==> src/rtl/aht10_ctrl.sv <==
// aht10_ctrl: AHT10 humidity/temperature sequencer driving a byte-level i2c_master.
// Power-up delay, calibration init, periodic trigger, conversion wait, 6-byte readout.
// Optional: define AHT10_BUSY_POLL_EN to re-read (every POLL_MS) while status bit 7 (busy)
// is set, publishing only a non-busy readout.

`ifndef CMD_START
`define CMD_START 4'b0001
`endif
`ifndef CMD_WRITE
`define CMD_WRITE 4'b0010
`endif
`ifndef CMD_READ
`define CMD_READ 4'b0100
`endif
`ifndef CMD_STOP
`define CMD_STOP 4'b1000
`endif

module aht10_ctrl #(
  parameter int unsigned CYC_PER_MS = 50000,
  parameter int unsigned PWRUP_MS   = 40,
  parameter int unsigned CONV_MS    = 80,
  parameter int unsigned PERIOD_MS  = 1000,
  parameter int unsigned POLL_MS    = 10,
  parameter logic [6:0]  DEV_ADDR   = 7'h38
) (
  input  logic        clk,
  input  logic        rst_n,
  input  logic        meas_en,
  output logic        req,
  output logic [3:0]  cmd,
  output logic [7:0]  din,
  input  logic [7:0]  dout,
  input  logic        done,
  input  logic        slave_ack,
  output logic [19:0] hum_raw,
  output logic [19:0] tmp_raw,
  output logic [7:0]  status,
  output logic        data_vld,
  output logic        nack_err
);

  localparam int unsigned MAX_A  = (PWRUP_MS > CONV_MS) ? PWRUP_MS : CONV_MS;
  localparam int unsigned MAX_B  = (PERIOD_MS > POLL_MS) ? PERIOD_MS : POLL_MS;
  localparam int unsigned MAX_MS = (MAX_A > MAX_B) ? MAX_A : MAX_B;
  localparam int unsigned MS_W   = (MAX_MS > 0) ? $clog2(MAX_MS + 1) : 1;
  localparam int unsigned CYC_W  = (CYC_PER_MS > 1) ? $clog2(CYC_PER_MS) : 1;
  localparam int unsigned IDX_W  = 3;
  localparam logic [7:0]  ADDR_WR = {DEV_ADDR, 1'b0};
  localparam logic [7:0]  ADDR_RD = {DEV_ADDR, 1'b1};

  typedef enum logic [2:0] {
    S_PWRUP   = 3'd0,
    S_INIT    = 3'd1,
    S_PERIOD  = 3'd2,
    S_TRIG    = 3'd3,
    S_CONV    = 3'd4,
    S_READ    = 3'd5,
    S_PUBLISH = 3'd6,
    S_POLL    = 3'd7
  } state_t;

  state_t             state;
  state_t             nxt;
  logic [CYC_W-1:0]   cyc_cnt;
  logic [MS_W-1:0]    ms_cnt;
  logic [MS_W-1:0]    ms_tgt;
  logic               tick;
  logic               ms_hit;
  logic               enter;
  logic [IDX_W-1:0]   idx;
  logic               pend;
  logic [7:0]         shadow [6];

  logic               script_st;
  logic               issue;
  logic               byte_done;
  logic               last_byte;
  logic               wr_byte;
  logic               nack_c;
  logic               publish_ok;
  logic [3:0]         scr_cmd;
  logic [7:0]         scr_din;

  logic               req_d;
  logic [3:0]         cmd_d;
  logic [7:0]         din_d;
  logic [19:0]        hum_d;
  logic [19:0]        tmp_d;
  logic [7:0]         status_d;
  logic               vld_d;
  logic               nack_d;

  // Handshake qualifiers for the byte-script states
  always_comb begin
    script_st = (state == S_INIT) || (state == S_TRIG) || (state == S_READ);
    issue     = script_st && !pend;
    byte_done = script_st && pend && done;
    last_byte = (state == S_READ) ? (idx == IDX_W'(6)) : (idx == IDX_W'(3));
    wr_byte   = (state != S_READ) || (idx == IDX_W'(0));
    nack_c    = byte_done && wr_byte && slave_ack;
    tick      = (cyc_cnt == CYC_W'(CYC_PER_MS - 1));
    ms_hit    = (ms_cnt >= ms_tgt);
    enter     = (nxt != state);
  end

  // Delay target for the current state
  always_comb begin
    ms_tgt = '0;
    case (state)
      S_PWRUP:  ms_tgt = MS_W'(PWRUP_MS);
      S_PERIOD: ms_tgt = MS_W'(PERIOD_MS);
      S_CONV:   ms_tgt = MS_W'(CONV_MS);
      S_POLL:   ms_tgt = MS_W'(POLL_MS);
      default:  ms_tgt = '0;
    endcase
  end

  // Only a non-busy readout is published when busy polling is enabled
  always_comb begin
`ifdef AHT10_BUSY_POLL_EN
    publish_ok = (state == S_PUBLISH) && !shadow[0][7];
`else
    publish_ok = (state == S_PUBLISH);
`endif
  end

  // Byte script: command and data for the current state and byte index
  always_comb begin
    scr_cmd = '0;
    scr_din = '0;
    case (state)
      S_INIT: begin
        case (idx)
          IDX_W'(0): begin scr_cmd = `CMD_START | `CMD_WRITE; scr_din = ADDR_WR; end
          IDX_W'(1): begin scr_cmd = `CMD_WRITE;              scr_din = 8'hE1;   end
          IDX_W'(2): begin scr_cmd = `CMD_WRITE;              scr_din = 8'h08;   end
          default:   begin scr_cmd = `CMD_WRITE | `CMD_STOP;  scr_din = 8'h00;   end
        endcase
      end
      S_TRIG: begin
        case (idx)
          IDX_W'(0): begin scr_cmd = `CMD_START | `CMD_WRITE; scr_din = ADDR_WR; end
          IDX_W'(1): begin scr_cmd = `CMD_WRITE;              scr_din = 8'hAC;   end
          IDX_W'(2): begin scr_cmd = `CMD_WRITE;              scr_din = 8'h33;   end
          default:   begin scr_cmd = `CMD_WRITE | `CMD_STOP;  scr_din = 8'h00;   end
        endcase
      end
      S_READ: begin
        case (idx)
          IDX_W'(0): begin scr_cmd = `CMD_START | `CMD_WRITE; scr_din = ADDR_RD; end
          IDX_W'(6): begin scr_cmd = `CMD_READ | `CMD_STOP;   scr_din = 8'h00;   end
          default:   begin scr_cmd = `CMD_READ;               scr_din = 8'h00;   end
        endcase
      end
      default: begin
        scr_cmd = '0;
        scr_din = '0;
      end
    endcase
  end

  // State register
  always_ff @(posedge clk or negedge rst_n) begin
    if (!rst_n) state <= S_PWRUP;
    else        state <= nxt;
  end

  // Next-state logic
  always_comb begin
    nxt = state;
    case (state)
      S_PWRUP:  if (ms_hit) nxt = S_INIT;
      S_INIT: begin
        if (nack_c)                      nxt = S_PWRUP;
        else if (byte_done && last_byte) nxt = S_PERIOD;
      end
      S_PERIOD: if (ms_hit && meas_en) nxt = S_TRIG;
      S_TRIG: begin
        if (nack_c)                      nxt = S_PERIOD;
        else if (byte_done && last_byte) nxt = S_CONV;
      end
      S_CONV:   if (ms_hit) nxt = S_READ;
      S_READ: begin
        if (nack_c)                      nxt = S_PERIOD;
        else if (byte_done && last_byte) nxt = S_PUBLISH;
      end
`ifdef AHT10_BUSY_POLL_EN
      S_PUBLISH: nxt = publish_ok ? S_PERIOD : S_POLL;
      S_POLL:    if (ms_hit) nxt = S_READ;
`else
      S_PUBLISH: nxt = S_PERIOD;
      S_POLL:    nxt = S_PERIOD;
`endif
      default:   nxt = S_PWRUP;
    endcase
  end

  // Output decode, registered below
  always_comb begin
    req_d    = 1'b0;
    cmd_d    = '0;
    din_d    = '0;
    vld_d    = 1'b0;
    nack_d   = 1'b0;
    hum_d    = hum_raw;
    tmp_d    = tmp_raw;
    status_d = status;
    if (issue) begin
      req_d = 1'b1;
      cmd_d = scr_cmd;
      din_d = scr_din;
    end
    if (nack_c) nack_d = 1'b1;
    if (publish_ok) begin
      vld_d    = 1'b1;
      hum_d    = {shadow[1], shadow[2], shadow[3][7:4]};
      tmp_d    = {shadow[3][3:0], shadow[4], shadow[5]};
      status_d = shadow[0];
    end
  end

  // Output registers
  always_ff @(posedge clk or negedge rst_n) begin
    if (!rst_n) begin
      req      <= 1'b0;
      cmd      <= '0;
      din      <= '0;
      hum_raw  <= '0;
      tmp_raw  <= '0;
      status   <= '0;
      data_vld <= 1'b0;
      nack_err <= 1'b0;
    end else begin
      req      <= req_d;
      cmd      <= cmd_d;
      din      <= din_d;
      hum_raw  <= hum_d;
      tmp_raw  <= tmp_d;
      status   <= status_d;
      data_vld <= vld_d;
      nack_err <= nack_d;
    end
  end

  // Cycle / millisecond counters, cleared on every state entry; ms saturates at target
  always_ff @(posedge clk or negedge rst_n) begin
    if (!rst_n) begin
      cyc_cnt <= '0;
      ms_cnt  <= '0;
    end else if (enter) begin
      cyc_cnt <= '0;
      ms_cnt  <= '0;
    end else begin
      cyc_cnt <= tick ? '0 : cyc_cnt + CYC_W'(1);
      if (tick && !ms_hit) ms_cnt <= ms_cnt + MS_W'(1);
    end
  end

  // Byte index and waiting-for-done flag
  always_ff @(posedge clk or negedge rst_n) begin
    if (!rst_n) begin
      idx  <= '0;
      pend <= 1'b0;
    end else if (enter) begin
      idx  <= '0;
      pend <= 1'b0;
    end else if (byte_done) begin
      idx  <= idx + IDX_W'(1);
      pend <= 1'b0;
    end else if (issue) begin
      pend <= 1'b1;
    end
  end

  // Read-byte shadow: b0..b5 captured as each read byte completes
  always_ff @(posedge clk or negedge rst_n) begin
    if (!rst_n) begin
      for (int i = 0; i < 6; i++) shadow[i] <= '0;
    end else if ((state == S_READ) && byte_done && (idx != IDX_W'(0))) begin
      shadow[idx - IDX_W'(1)] <= dout;
    end
  end

endmodule

==> config.mk <==
export PLATFORM = ihp-sg13g2
export DESIGN_NAME = aht10_ctrl
export DESIGN_NICKNAME = d
export VERILOG_FILES = /design/src/rtl/aht10_ctrl.sv
export SDC_FILE = /design/constraint.sdc
export NUM_CORES = 1
export LEC_CHECK = 0
export CAP_MARGIN = 20
export CELL_PAD_IN_SITES_DETAIL_PLACEMENT = 2
export CELL_PAD_IN_SITES_GLOBAL_PLACEMENT = 2
export CORE_ASPECT_RATIO = 0.5
export CORE_MARGIN = 24
export CORE_UTILIZATION = 45
export DETAILED_ROUTE_END_ITERATION = 16
export DONT_BUFFER_PORTS = 1
export PLACE_DENSITY_LB_ADDON = 0.1
export SLEW_MARGIN = 20
export SYNTH_ARGS = -nofsm -noshare
export SYNTH_HDL_FRONTEND = slang
export SYNTH_SLANG_ARGS = --single-unit
export TNS_END_PERCENT = 100
==> constraint.sdc <==
create_clock -name clk -period 1.68 [get_ports clk]
set_input_delay 0.336 -clock clk [delete_from_list [all_inputs] [get_ports clk]]
set_output_delay 0.336 -clock clk [all_outputs]
set_load 0.01 [all_outputs]
# Yosys cells after proc, flatten, opt, wreduce, memory -nomap -nowiden

Cells that the tools add are included.

Register bits after elaboration: 144
Bits in latches: 0
Bits in writable memories: 0
Memory bits (read-only): 0
Bits of input ports: 13
Output and inout port bits: 63
Word-level logic and storage cells: 102
Memories: 0

$add $sub $neg: 4
$mul: 0
Divide/modulo/power cells: 0
Order comparisons: 3
Eq/ne operators: 14
Shift-type cells: 0
Muxes and demuxes: 36
Bitwise logic cells: 1
Reduce and logical (&&, ||, !) cells: 25

Operators by type and width:

| kind                    | number |
|---|---|
| $pmux W8 S3             | 3 |
| $bwmux W48              | 1 |
| $pmux W10 S4            | 1 |
| $mux W3                 | 11 |
| $mux W16                | 2 |
| $demux W8 S3            | 1 |
| $pmux W4 S2             | 3 |
| $pmux W3 S7             | 1 |
| $mux W10                | 2 |
| $add A16 B1 Y16 const B | 1 |
| $eq A16 B16 Y1 const B  | 1 |
| $mux W8                 | 2 |
| $eq A3 B3 Y1 const B    | 5 |
| $eq A3 B2 Y1 const B    | 4 |
| $logic_and A1 B1 Y1     | 11 |
| $add A10 B1 Y10 const B | 1 |
| $ge A10 B10 Y1          | 1 |
| $mux W1                 | 7 |
| $mux W7                 | 1 |
| $eq A3 B1 Y1 const B    | 2 |
| $logic_not A3 Y1        | 2 |
| $reduce_bool A3 Y1      | 2 |
| $reduce_or A2 Y1        | 3 |
| $ge A4 B4 Y1 const B    | 1 |
| other kinds (10)        | 14 |

# Logic depth before layout (Yosys ltp)

Gate-level depths: netlist of the first run.

Depth after elaboration: 11
Mapped depth: 10
Gate-level depth less buffers: 7

# Least setup slack after synthesis of the first run

OpenSTA, ideal clock, no wires.

Path type: reg2reg
Start: register ms_cnt[6]
End: register cyc_cnt[14]
Library setup time: 0.118 ns
Data arrival time: 1.294 ns
Required time: 1.562 ns
Setup slack: 0.269 ns
Cell stages (with the launch flop): 11
Buffers on the path: 4
Period minus slack after synthesis: 1.411 ns
Cell sequence: dfrbpq_1 > buf_16 > or4_1 > o21ai_1 > o21ai_1 > a21o_1 > buf_8 > a221oi_1 > buf_4 > buf_16 > and3_1

Longest elaborated chain between the ends: 6
Elaborated cells on any way between the ends: 8
Those cells by class: order compare (1); eq/ne (1); mux (5); reduce/logical (1)

Ends and longest elaborated chain:

| item                     | RTL line | RTL |
|---|---|---|
| start: declaration       | 66       | `logic [MS_W-1:0] ms_cnt;` |
| start signal: assignment | 256      | `if (tick && !ms_hit) ms_cnt <= ms_cnt + MS_W'(1);` |
| $ge A10 B10 Y1 (*)       | 103      | `ms_hit = (ms_cnt >= ms_tgt);` |
| $logic_and A1 B1 Y1      | 178      | `S_PERIOD: if (ms_hit && meas_en) nxt = S_TRIG;` |
| $mux W3                  | 178      |  |
| $pmux W3 S7 (*)          | 172      | `case (state)` |
| $ne A3 B3 Y1 (*)         | 104      | `enter = (nxt != state);` |
| $mux W16 (*)             | 251      | `end else if (enter) begin` |
| end signal: assignment   | 255      | `cyc_cnt <= tick ? '0 : cyc_cnt + CYC_W'(1);` |
| end: declaration         | 65       | `logic [CYC_W-1:0] cyc_cnt;` |

Every way passes the cells marked *; elsewhere a longest branch is shown, timed or not.
A chain may end at the register's enable or synchronous reset.

# Worst setup path in the final report of the first run

Start: register state[0]
End: register pend

Longest elaborated chain between the ends: 11
Elaborated cells on any way between the ends: 37
Those cells by class: order compare (1); eq/ne (9); mux (14); reduce/logical (13)

Ends and longest elaborated chain:

| item                                                    | RTL line | RTL |
|---|---|---|
| start: declaration                                      | 63       | `state_t state;` |
| start signal: assignment                                | 166      | `else state <= nxt;` |
| branches (longest 11 deep; another with $ge A10 B10 Y1) | n/a      |  |
| end signal: assignment                                  | 264      | `pend <= 1'b0;` |
| end signal: assignment                                  | 267      | `pend <= 1'b0;` |
| end signal: assignment                                  | 270      | `pend <= 1'b0;` |
| end: declaration                                        | 72       | `logic pend;` |

Several ways; the timed one is not identified.

==> results.yml, run 1 <==
die:
  dieWidth_um: 272
  dieArea_mm2: 0.0435
  dieHeight_um: 160
  core_area_mm2: 0.0237
  taps: 0
  num_io_pins: 76
  std_cell_rows: 28
  start_util: 0.476
route:
  num_vias: 3920
  avgRoutedWirePerCell_um: 39.6
  drc: 0
  routed_via_density: 7.04
  drtIter0Drc: 211
  wl_mm: 22.0
  first_pass_iters: 4
  ant_nets: 0
placement:
  place_congestion: 0.478
  place_area_mm2: 0.0112
  io_buffers: 0
  hpwlAfterDp_mm: 14.8
  place_ws_ns: 0.0339
synthesis:
  synth_top_flop_cell: "dfrbpq_1"
  synthCells: 478
  synth_warnings: 1
  synth_area_leaders: "dfrbpq_1 63%, mux2_1 15%, xnor2_1 1.9%, and2_1 1.7%, a221oi_1 1.3%"
  ys_types: 32
  synth.top_cell.area_share: 0.626
  syn-num-nets: 491
  synth_comb_area_leader: "multiplexers"
  synth_compound_area_frac: 0.0457
  avgSynthCellArea_um2: 23.6
  synth_xor_area_frac: 0.0258
  synthMuxAreaShare: 0.155
  synthesis.area_mm2: 0.0113
  yosys-top-cells-count: "144 x dfrbpq_1, 96 x mux2_1, 21 x and2_1"
  synth_top_area_cell: "dfrbpq_1"
  ys_seq_area_frac: 0.626
  ys_ff_latch: 144
  synthSimpleGateAreaFrac: 0.106
  synth.most_common_cell: "dfrbpq_1"
cts:
  root_buffer: "buf_8"
  clkTransAtPathRegs_ns: 0.03
  postCtsHoldBufs: 0
  h-tree-depth: 5
  cts_buffer_depth: 3
  cts_buffers: 49
  cts.sinks: 144
  clock_latency_ns: 0.37
  tritoncts: "built"
outcome:
  status: "complete, but fails checks"
  violations: "fanout limit"
worst_setup_path:
  worstPathCellList: "buf_1, inv_1, nand3_1, and2_1, a21o_1, a221oi_1, buf_2, buf_2, and3_1"
  slowest_stage: "dfrbpq_1"
  worstPathRequired_ns: 1.92
  start_kind: "register"
  cp.arrival_ns: 1.81
  reg2reg_depth: 9
  endpoint_kind: "register"
  cp_top_family: "buffers and inverters"
  crit_path_frequent_cell: "buf_2"
  path_max_fanout: 8
  critical_path_buf_inv_count: 4
  max_stage_delay_ns: 0.25
  worstSetupPathType: "register to register"
  r2r_start: "state[0]$_DFF_PN0_"
  rrSetupSlack_ns: 0.11
  rr_endpoint: "pend$_DFFE_PN0P_"
grt:
  antenna_found_initial: 0
  grt_first_pass_wirelength_mm: 34.0
  metal4_usage: 0
  grt_overflow: 0
  grt_busiest_layer: "Metal2"
  grt_max_degree: 145
  grt_pass1_vias: 4328
  grt_util_metal3: 0.102
  grt_util_metal2: 0.178
  grtUsageTotal: 0.0680
sta:
  setup_viol: 0
  fin_crit_ns: 1.57
  clock_skew_ns: 0.0178
  fmax_ghz: 0.638
  period_share: 0.932
  drv_fanout: 1
  slew_headroom: 0.851
  setup_ws_ns: 0.113
  finalSetupTns_ns: 0
  hold_viol: 0
  tightest_slew_ns: 0.374
  finalMaxSlewViolations: 0
pwr:
  switching_share: 0.145
  clockPowerShare: 0.470
  power_frac_seq: 0.529
  power.leakage_nw: 766
  combPwrFrac: 0.001
  p_sw_mw: 1.27
  pwr_density_cell_mw_per_mm2: 679
  ir_worst_vdd_uv: 20700
  p_total_mw: 8.75
  p_int_mw: 7.48
hold_path:
  hold_class: "input pin to async pin"
cells_and_area:
  drive_gt1_frac: 0.117
  layout.nets: 556
  fin_util: 0.545
  antenna_cells: 0
  final_area_mm2: 0.0129
  fillers: 1257
  syn2layout_area_growth_pct: 14.5
run:
  cap_violations: 0
layout by cell type (no fill, tap or decap), drive strengths merged:
cell type / count
nand4: 8
nand3b: 2
a21o: 11
mux2: 96
a22oi: 2
a21oi: 13
and4: 4
buf: 93
nor4: 4
nor3: 10
and2: 21
nor2: 13
nand2b: 7
o21ai: 10
or4: 2
dfrbpq: 144
inv: 34
nand2: 15
and3: 10
or2: 6
xnor2: 15
xor2: 5
nor2b: 6
a221oi: 10
nand3: 16
layer usage:
| metal | vias up | routed length [um] | part of all wire |
|---|---|---|---|
| Metal5 | - | 0 | 0 |
| Metal4 | 0 | 290 | 0.013 |
| Metal3 | 39 | 9020 | 0.41 |
| Metal2 | 1937 | 12700 | 0.58 |
| Metal1 | 1944 | - | - |
repair_timing:
item | CTS | global route
setup buffers | 0 | 6
gates resized for setup | 0 | 4
endpoints found under the setup margin | 0 | 41
cell type report:
cell class | instances | area (um2) | share of cell area
Timing Repair Buffer | 44 | 415 | 0.0322
Sequential cell | 144 | 7050 | 0.547
Multi-Input combinational cell | 286 | 3740 | 0.290
Clock buffer | 49 | 1500 | 0.117
Inverter | 18 | 98.0 | 0.00760
Clock inverter | 16 | 87.1 | 0.00675
how the worst max path moves through the flow:
stage / from / endpoint / cells past startpoint
after detailed placement: state[0]$_DFF_PN0_ / pend$_DFFE_PN0P_ / 8
after CTS: state[0]$_DFF_PN0_ / pend$_DFFE_PN0P_ / 8
after global routing: state[0]$_DFF_PN0_ / cyc_cnt[11]$_DFF_PN0_ / 9
final: state[0]$_DFF_PN0_ / pend$_DFFE_PN0P_ / 9
after floorplan: ms_cnt[6]$_DFFE_PN0P_ / cyc_cnt[14]$_DFF_PN0_ / 10
after global placement: state[0]$_DFF_PN0_ / pend$_DFFE_PN0P_ / 8
power groups by stage:
stage / Clock [mW] / Sequential, mW / Combinational, mW
after floorplan: 0 / 4.67 / 0.00385
after global placement: 0 / 4.67 / 0.00546
after detailed placement: 0 / 4.67 / 0.00605
after CTS: 4.16 / 4.63 / 0.00605
after global routing: 4.36 / 4.63 / 0.00663
final: 4.12 / 4.63 / 0.00613
metrics by stage:
stage,instances,hold slack (ns)
floorplan,478,0.272
global placement,486,0.284
detailed placement,486,0.295
CTS,551,0.0748
global route,557,0.0539
finish,557,0.0922
state kept, by name (all words and copies together), names as in the netlist:
| signal | cells |
|---|---|
| cyc_cnt | 16 |
| pend | 1 |
| state | 3 |
| ms_cnt | 10 |
| nack_err | 1 |
| req | 1 |
| data_vld | 1 |
| tmp_raw | 20 |
| shadow | 48 |
| status | 8 |
| cmd | 4 |
| hum_raw | 20 |
| idx | 3 |
| din | 8 |
cells by family (layout without fill, tap and decap cells):
kind of cell	after synthesis	in the layout
AO/OA/AOI/OAI	46	46
buffers and inverters	48	127
multiplexers	96	96
AND/OR/NAND/NOR	124	124
flip-flops	144	144
XOR/XNOR	20	20
No activity file was read; power rests on OpenSTA's default activity.
==> inputs of run 2 (changes only) <==
CAP_MARGIN = default   (was 20)
CORE_UTILIZATION = 46   (was 45)
CTS_BUF_LIST = sg13g2_buf_4 sg13g2_buf_8   (was default)
==> run 2 against run 1 <==
The run still ends with fanout limit unresolved. Design area decreased by 2.6%. Hold slack improved by 0.056 ns. Non-clock buffer count increased by 2. Critical endpoint is now cyc_cnt[15]$_DFF_PN0_. Sequential cell count unchanged. First-iteration DRC count increased by 8.1%. Cell count increased by 0.36%.
==> results.yml, run 2 (same netlist as run 1, synthesis figures left out) <==
outcome:
  status: "complete, but fails checks"
  violations: "fanout limit"
run:
  cap_violations: 0
cts:
  clkTransAtPathRegs_ns: 0.03
  postCtsHoldBufs: 0
  root_buffer: "buf_8"
  h-tree-depth: 5
  tritoncts: "built"
  clock_latency_ns: 0.30
  cts_buffers: 49
  cts.sinks: 144
  cts_buffer_depth: 3
route:
  wl_mm: 21.8
  first_pass_iters: 4
  num_vias: 3913
  drtIter0Drc: 228
  ant_nets: 0
  drc: 0
  routed_via_density: 7.00
  avgRoutedWirePerCell_um: 39.1
placement:
  placed_cells: 483
  place_congestion: 0.514
  io_buffers: 0
  place_area_mm2: 0.0112
  hpwlAfterDp_mm: 14.9
worst_setup_path:
  critical_path_buf_inv_count: 3
  start_kind: "register"
  path_max_fanout: 8
  slowest_stage: "dfrbpq_1"
  cp.arrival_ns: 1.73
  max_stage_delay_ns: 0.23
  endpoint_kind: "register"
  crit_path_frequent_cell: "buf_2"
  worstSetupPathType: "register to register"
  cp_top_family: "compound AO/OA/AOI/OAI gates"
  worstPathRequired_ns: 1.86
  worstPathCellList: "buf_1, nand2b_1, a21oi_1, o21ai_1, a21o_1, a221oi_1, buf_2, buf_2, and3_1"
cells_and_area:
  top_register: "shadow"
  fin_cells: 559
  largest_reg_flops: 48
  mostFrequentLayoutCells: "144 x dfrbpq_1, 96 x mux2_1, 52 x buf_8, 34 x inv_1, 31 x buf_1"
  antenna_cells: 0
  final_common_cell: "dfrbpq_1"
  layout.nets: 558
  fin_util: 0.536
  drive_gt1_frac: 0.123
  reg_top3: "shadow x48, hum_raw x20, tmp_raw x20"
  syn2layout_area_growth_pct: 11.4
  final_area_mm2: 0.0126
  fillers: 1256
grt:
  antenna_found_initial: 0
  grt_max_degree: 145
  grtUsageTotal: 0.0684
  grt_overflow: 0
  grt_first_pass_wirelength_mm: 33.8
  grt_pass1_vias: 4343
die:
  start_util: 0.481
  taps: 0
  core_area_mm2: 0.0234
  dieWidth_um: 269
  num_io_pins: 76
  std_cell_rows: 28
  dieArea_mm2: 0.0427
  dieHeight_um: 159
sta:
  rsz0062_at_grt: "yes"
  fin_crit_ns: 1.55
  setup_viol: 0
  drv_fanout: 1
  clock_skew_ns: 0.0103
  fmax_ghz: 0.644
  hold_viol: 0
  finalSetupTns_ns: 0
  tightest_slew_ns: 0.345
  finalMaxSlewViolations: 0
  period_share: 0.924
  slew_headroom: 0.862
pwr:
  ir_worst_vdd_uv: 6010
  power.leakage_nw: 761
  p_total_mw: 7.93
  pwr_density_cell_mw_per_mm2: 631
hold_path:
  hold_class: "input pin to async pin"
==> run 2: changes by cell type in the layout (fill, tap and decap cells not counted) <==
cell     change
buf_8       +14
buf_2        +2
buf_4        +2
a21oi_1      -1
buf_16      -16
nand2_2      +1
nand2_1      -1
a21oi_2      +1
==> run 2: worst paths after layout <==
check,from,to,slack [ns],depth (start not counted)
max,ms_cnt[6]$_DFFE_PN0P_,cyc_cnt[15]$_DFF_PN0_,0.13,9
min,rst_n,ms_cnt[5]$_DFFE_PN0P_,0.15,0
max reg2reg,ms_cnt[6]$_DFFE_PN0P_,cyc_cnt[15]$_DFF_PN0_,0.13,9
min reg2reg,cyc_cnt[0]$_DFF_PN0_,cyc_cnt[0]$_DFF_PN0_,0.30,1
max in group asynchronous,rst_n,shadow[16]$_DFFE_PN0P_,1.43,0
min in group clk,dout[2],shadow[18]$_DFFE_PN0P_,0.16,1
==> run 2: final cells by class <==
cell class | instances | area (um2) | area share
multi-input cells | 286 | 3750 | 0.298
inverters | 18 | 98.0 | 0.00780
clock inverters | 16 | 87.1 | 0.00694
flip-flops and latches | 144 | 7050 | 0.562
repair buffers | 46 | 415 | 0.0331
clock buffers | 49 | 1160 | 0.0920
==> run 2: through the flow <==
step | setup WS [ns] | hold slack (ns)
after CTS | 0.0474 | 0.144
after global routing | -0.0188 | 0.128
final | 0.128 | 0.148
after floorplan | 0.269 | 0.272
after detailed placement | -0.0693 | 0.298
after global placement | 0.0770 | 0.285
==> run 2: timing repair <==
action | CTS | global route
pin swaps | 2 | 3
setup buffers | 4 | 7
resized for setup | 1 | 5
setup endpoints to repair | 30 | 50
==> run 2: per-layer routing <==
layer   track usage  wire, um
Metal2        0.180     12700
Metal3        0.102      8970
Metal4            0       126
Metal5            0         0
==> run 2: report_power, final <==
group | internal, mW | total (mW) | switching (mW)
sequential | 4.63 | 4.63 | 0
combinational | 0.00207 | 0.00608 | 0.00395
clock | 2.16 | 3.29 | 1.13
==> inputs of run 3 (changes only) <==
PLACE_DENSITY_LB_ADDON = 0.15   (was 0.1)
==> run 3 against run 2 <==
The run still ends with fanout limit unresolved. Clock power is essentially flat. Non-clock buffer count is 1 lower. Count of clock-buffer cells in the layout did not move. Hold slack improved by 0.0063 ns. Cell count decreased by 0.18%. Clock skew shrank 0.0047 ns. Power is 0.12% lower. Worst setup slack worse by 0.017 ns. Die area did not move. Routed wire length is 2.9% lower. Fmax decreased by 1.1%. Largest power group unchanged. Highest routed layer unchanged.
==> results.yml, run 3 (same netlist as run 1, synthesis figures left out) <==
pwr:
  p_total_mw: 7.92
  p_sw_mw: 1.12
  ir_worst_vdd_uv: 5940
  p_int_mw: 6.79
  power.leakage_nw: 759
  clockPowerShare: 0.414
  pwr_density_cell_mw_per_mm2: 633
  power_frac_seq: 0.585
  switching_share: 0.142
  combPwrFrac: 0.001
cts:
  tritoncts: "built"
  h-tree-depth: 5
  cts_buffers: 49
  clock_latency_ns: 0.30
  postCtsHoldBufs: 0
  clkTransAtPathRegs_ns: 0.03
  cts_buffer_depth: 3
  root_buffer: "buf_8"
  cts.sinks: 144
grt:
  grt_first_pass_wirelength_mm: 32.6
  grt_pass1_vias: 4278
  grt_max_degree: 145
  antenna_found_initial: 0
  grt_overflow: 0
  grtUsageTotal: 0.0657
route:
  routed_via_density: 6.95
  drc: 0
  ant_nets: 0
  wl_metal3_mm: 8.36
  num_vias: 3878
  wl_mm: 21.2
  drtIter0Drc: 219
  first_pass_iters: 4
  wl_metal2_mm: 12.6
  route.metal4.wl_um: 207
  avgRoutedWirePerCell_um: 38.0
cells_and_area:
  top_register: "shadow"
  drive_gt1_frac: 0.115
  final_common_cell: "dfrbpq_1"
  antenna_cells: 0
  fin_cells: 558
  mostFrequentLayoutCells: "144 x dfrbpq_1, 96 x mux2_1, 50 x buf_8, 34 x inv_1, 33 x buf_1"
  syn2layout_area_growth_pct: 11.0
  layout.nets: 557
  reg_top3: "shadow x48, hum_raw x20, tmp_raw x20"
  largest_reg_flops: 48
sta:
  fmax_ghz: 0.637
  hold_viol: 0
  drv_fanout: 1
  clock_skew_ns: 0.00561
  tightest_slew_ns: 0.300
  period_share: 0.934
  setup_viol: 0
  slew_headroom: 0.880
  finalMaxSlewViolations: 0
  fin_crit_ns: 1.57
outcome:
  status: "complete, but fails checks"
  violations: "fanout limit"
die:
  std_cell_rows: 28
  num_io_pins: 76
  start_util: 0.481
  dieHeight_um: 159
  dieArea_mm2: 0.0427
  taps: 0
  core_area_mm2: 0.0234
  dieWidth_um: 269
worst_setup_path:
  endpoint_kind: "register"
  cp.arrival_ns: 1.74
  max_stage_delay_ns: 0.26
  start_kind: "register"
  crit_path_frequent_cell: "buf_2"
  path_max_fanout: 8
  worstPathRequired_ns: 1.85
  worstPathCellList: "buf_2, nand2b_1, a21oi_1, o21ai_1, a21o_1, a221oi_1, buf_2, buf_1, and2_1"
  worstSetupPathType: "register to register"
  slowest_stage: "dfrbpq_1"
placement:
  io_buffers: 0
  hpwlAfterDp_mm: 14.6
  placed_cells: 484
  place_congestion: 0.514
hold_path:
  hold_class: "input pin to async pin"
run:
  cap_violations: 0
-- run 3: what timing repair did --
| action | 4_1_cts | 5_1_grt |
|---|---|---|
| setup buffers | 2 | 7 |
| cloned | 0 | 0 |
| endpoints found under the setup margin | 2 | 30 |
| gates resized for setup | 0 | 2 |
| pin swaps | 1 | 2 |
-- run 3: power groups by stage --
stage               sequential, mW  combinational [mW]  clock (mW)
floorplan                     4.67             0.00385           0
global placement              4.67             0.00526           0
detailed placement            4.67             0.00603           0
CTS                           4.63             0.00610        3.32
global route                  4.63             0.00665        3.50
finish                        4.63             0.00619        3.28
-- run 3: worst max-delay path: cells and delay by family (launching register included) --
kind	cells	cell delay [ns]
AND/OR/NAND/NOR	2	0.18
buffers and inverters	3	0.44
flip-flops	1	0.26
AO/OA/AOI/OAI	4	0.58
-- run 3: per-layer routing --
metal,global-route usage,share of wire,vias to the layer above
Metal4,0,0.0098,0
Metal5,0,0,-
Metal3,0.0941,0.39,39
Metal1,-,-,1937
Metal2,0.177,0.60,1902
-- run 3: layout make-up --
class / instances / area (um2)
fillers: 1279 / 10900
flip-flops and latches: 144 / 7050
multi-input cells: 286 / 3740
clock buffers: 49 / 1160
repair buffers: 45 / 379
inverters: 18 / 98.0
clock inverters: 16 / 87.1
-- run 3: worst paths after layout --
kind	start	end	depth (start not counted)	slack [ns]
max in group asynchronous	rst_n	hum_raw[13]$_DFFE_PN0P_	0	1.31
setup reg to reg	state[2]$_DFF_PN0_	cyc_cnt[3]$_DFF_PN0_	9	0.11
min in group clk	dout[5]	shadow[29]$_DFFE_PN0P_	1	0.17
setup / recovery	state[2]$_DFF_PN0_	cyc_cnt[3]$_DFF_PN0_	9	0.11
hold / removal	rst_n	cyc_cnt[13]$_DFF_PN0_	0	0.15
hold reg to reg	cyc_cnt[0]$_DFF_PN0_	cyc_cnt[0]$_DFF_PN0_	1	0.31
-- run 3: metrics by stage --
stage | setup slack (ns) | instance area [um2] | utilization | TNS (ns) | hold slack (ns)
2_1_floorplan | 0.269 | 11300 | - | 0 | 0.272
3_3_place_gp | 0.165 | 11200 | 0.477 | 0 | 0.282
3_5_place_dp | 0.00212 | 11200 | 0.477 | 0 | 0.305
4_1_cts | 0.0175 | 12400 | 0.531 | 0 | 0.146
5_1_grt | -0.00629 | 12500 | 0.534 | -0.0106 | 0.138
6_report | 0.111 | 12500 | 0.534 | 0 | 0.155
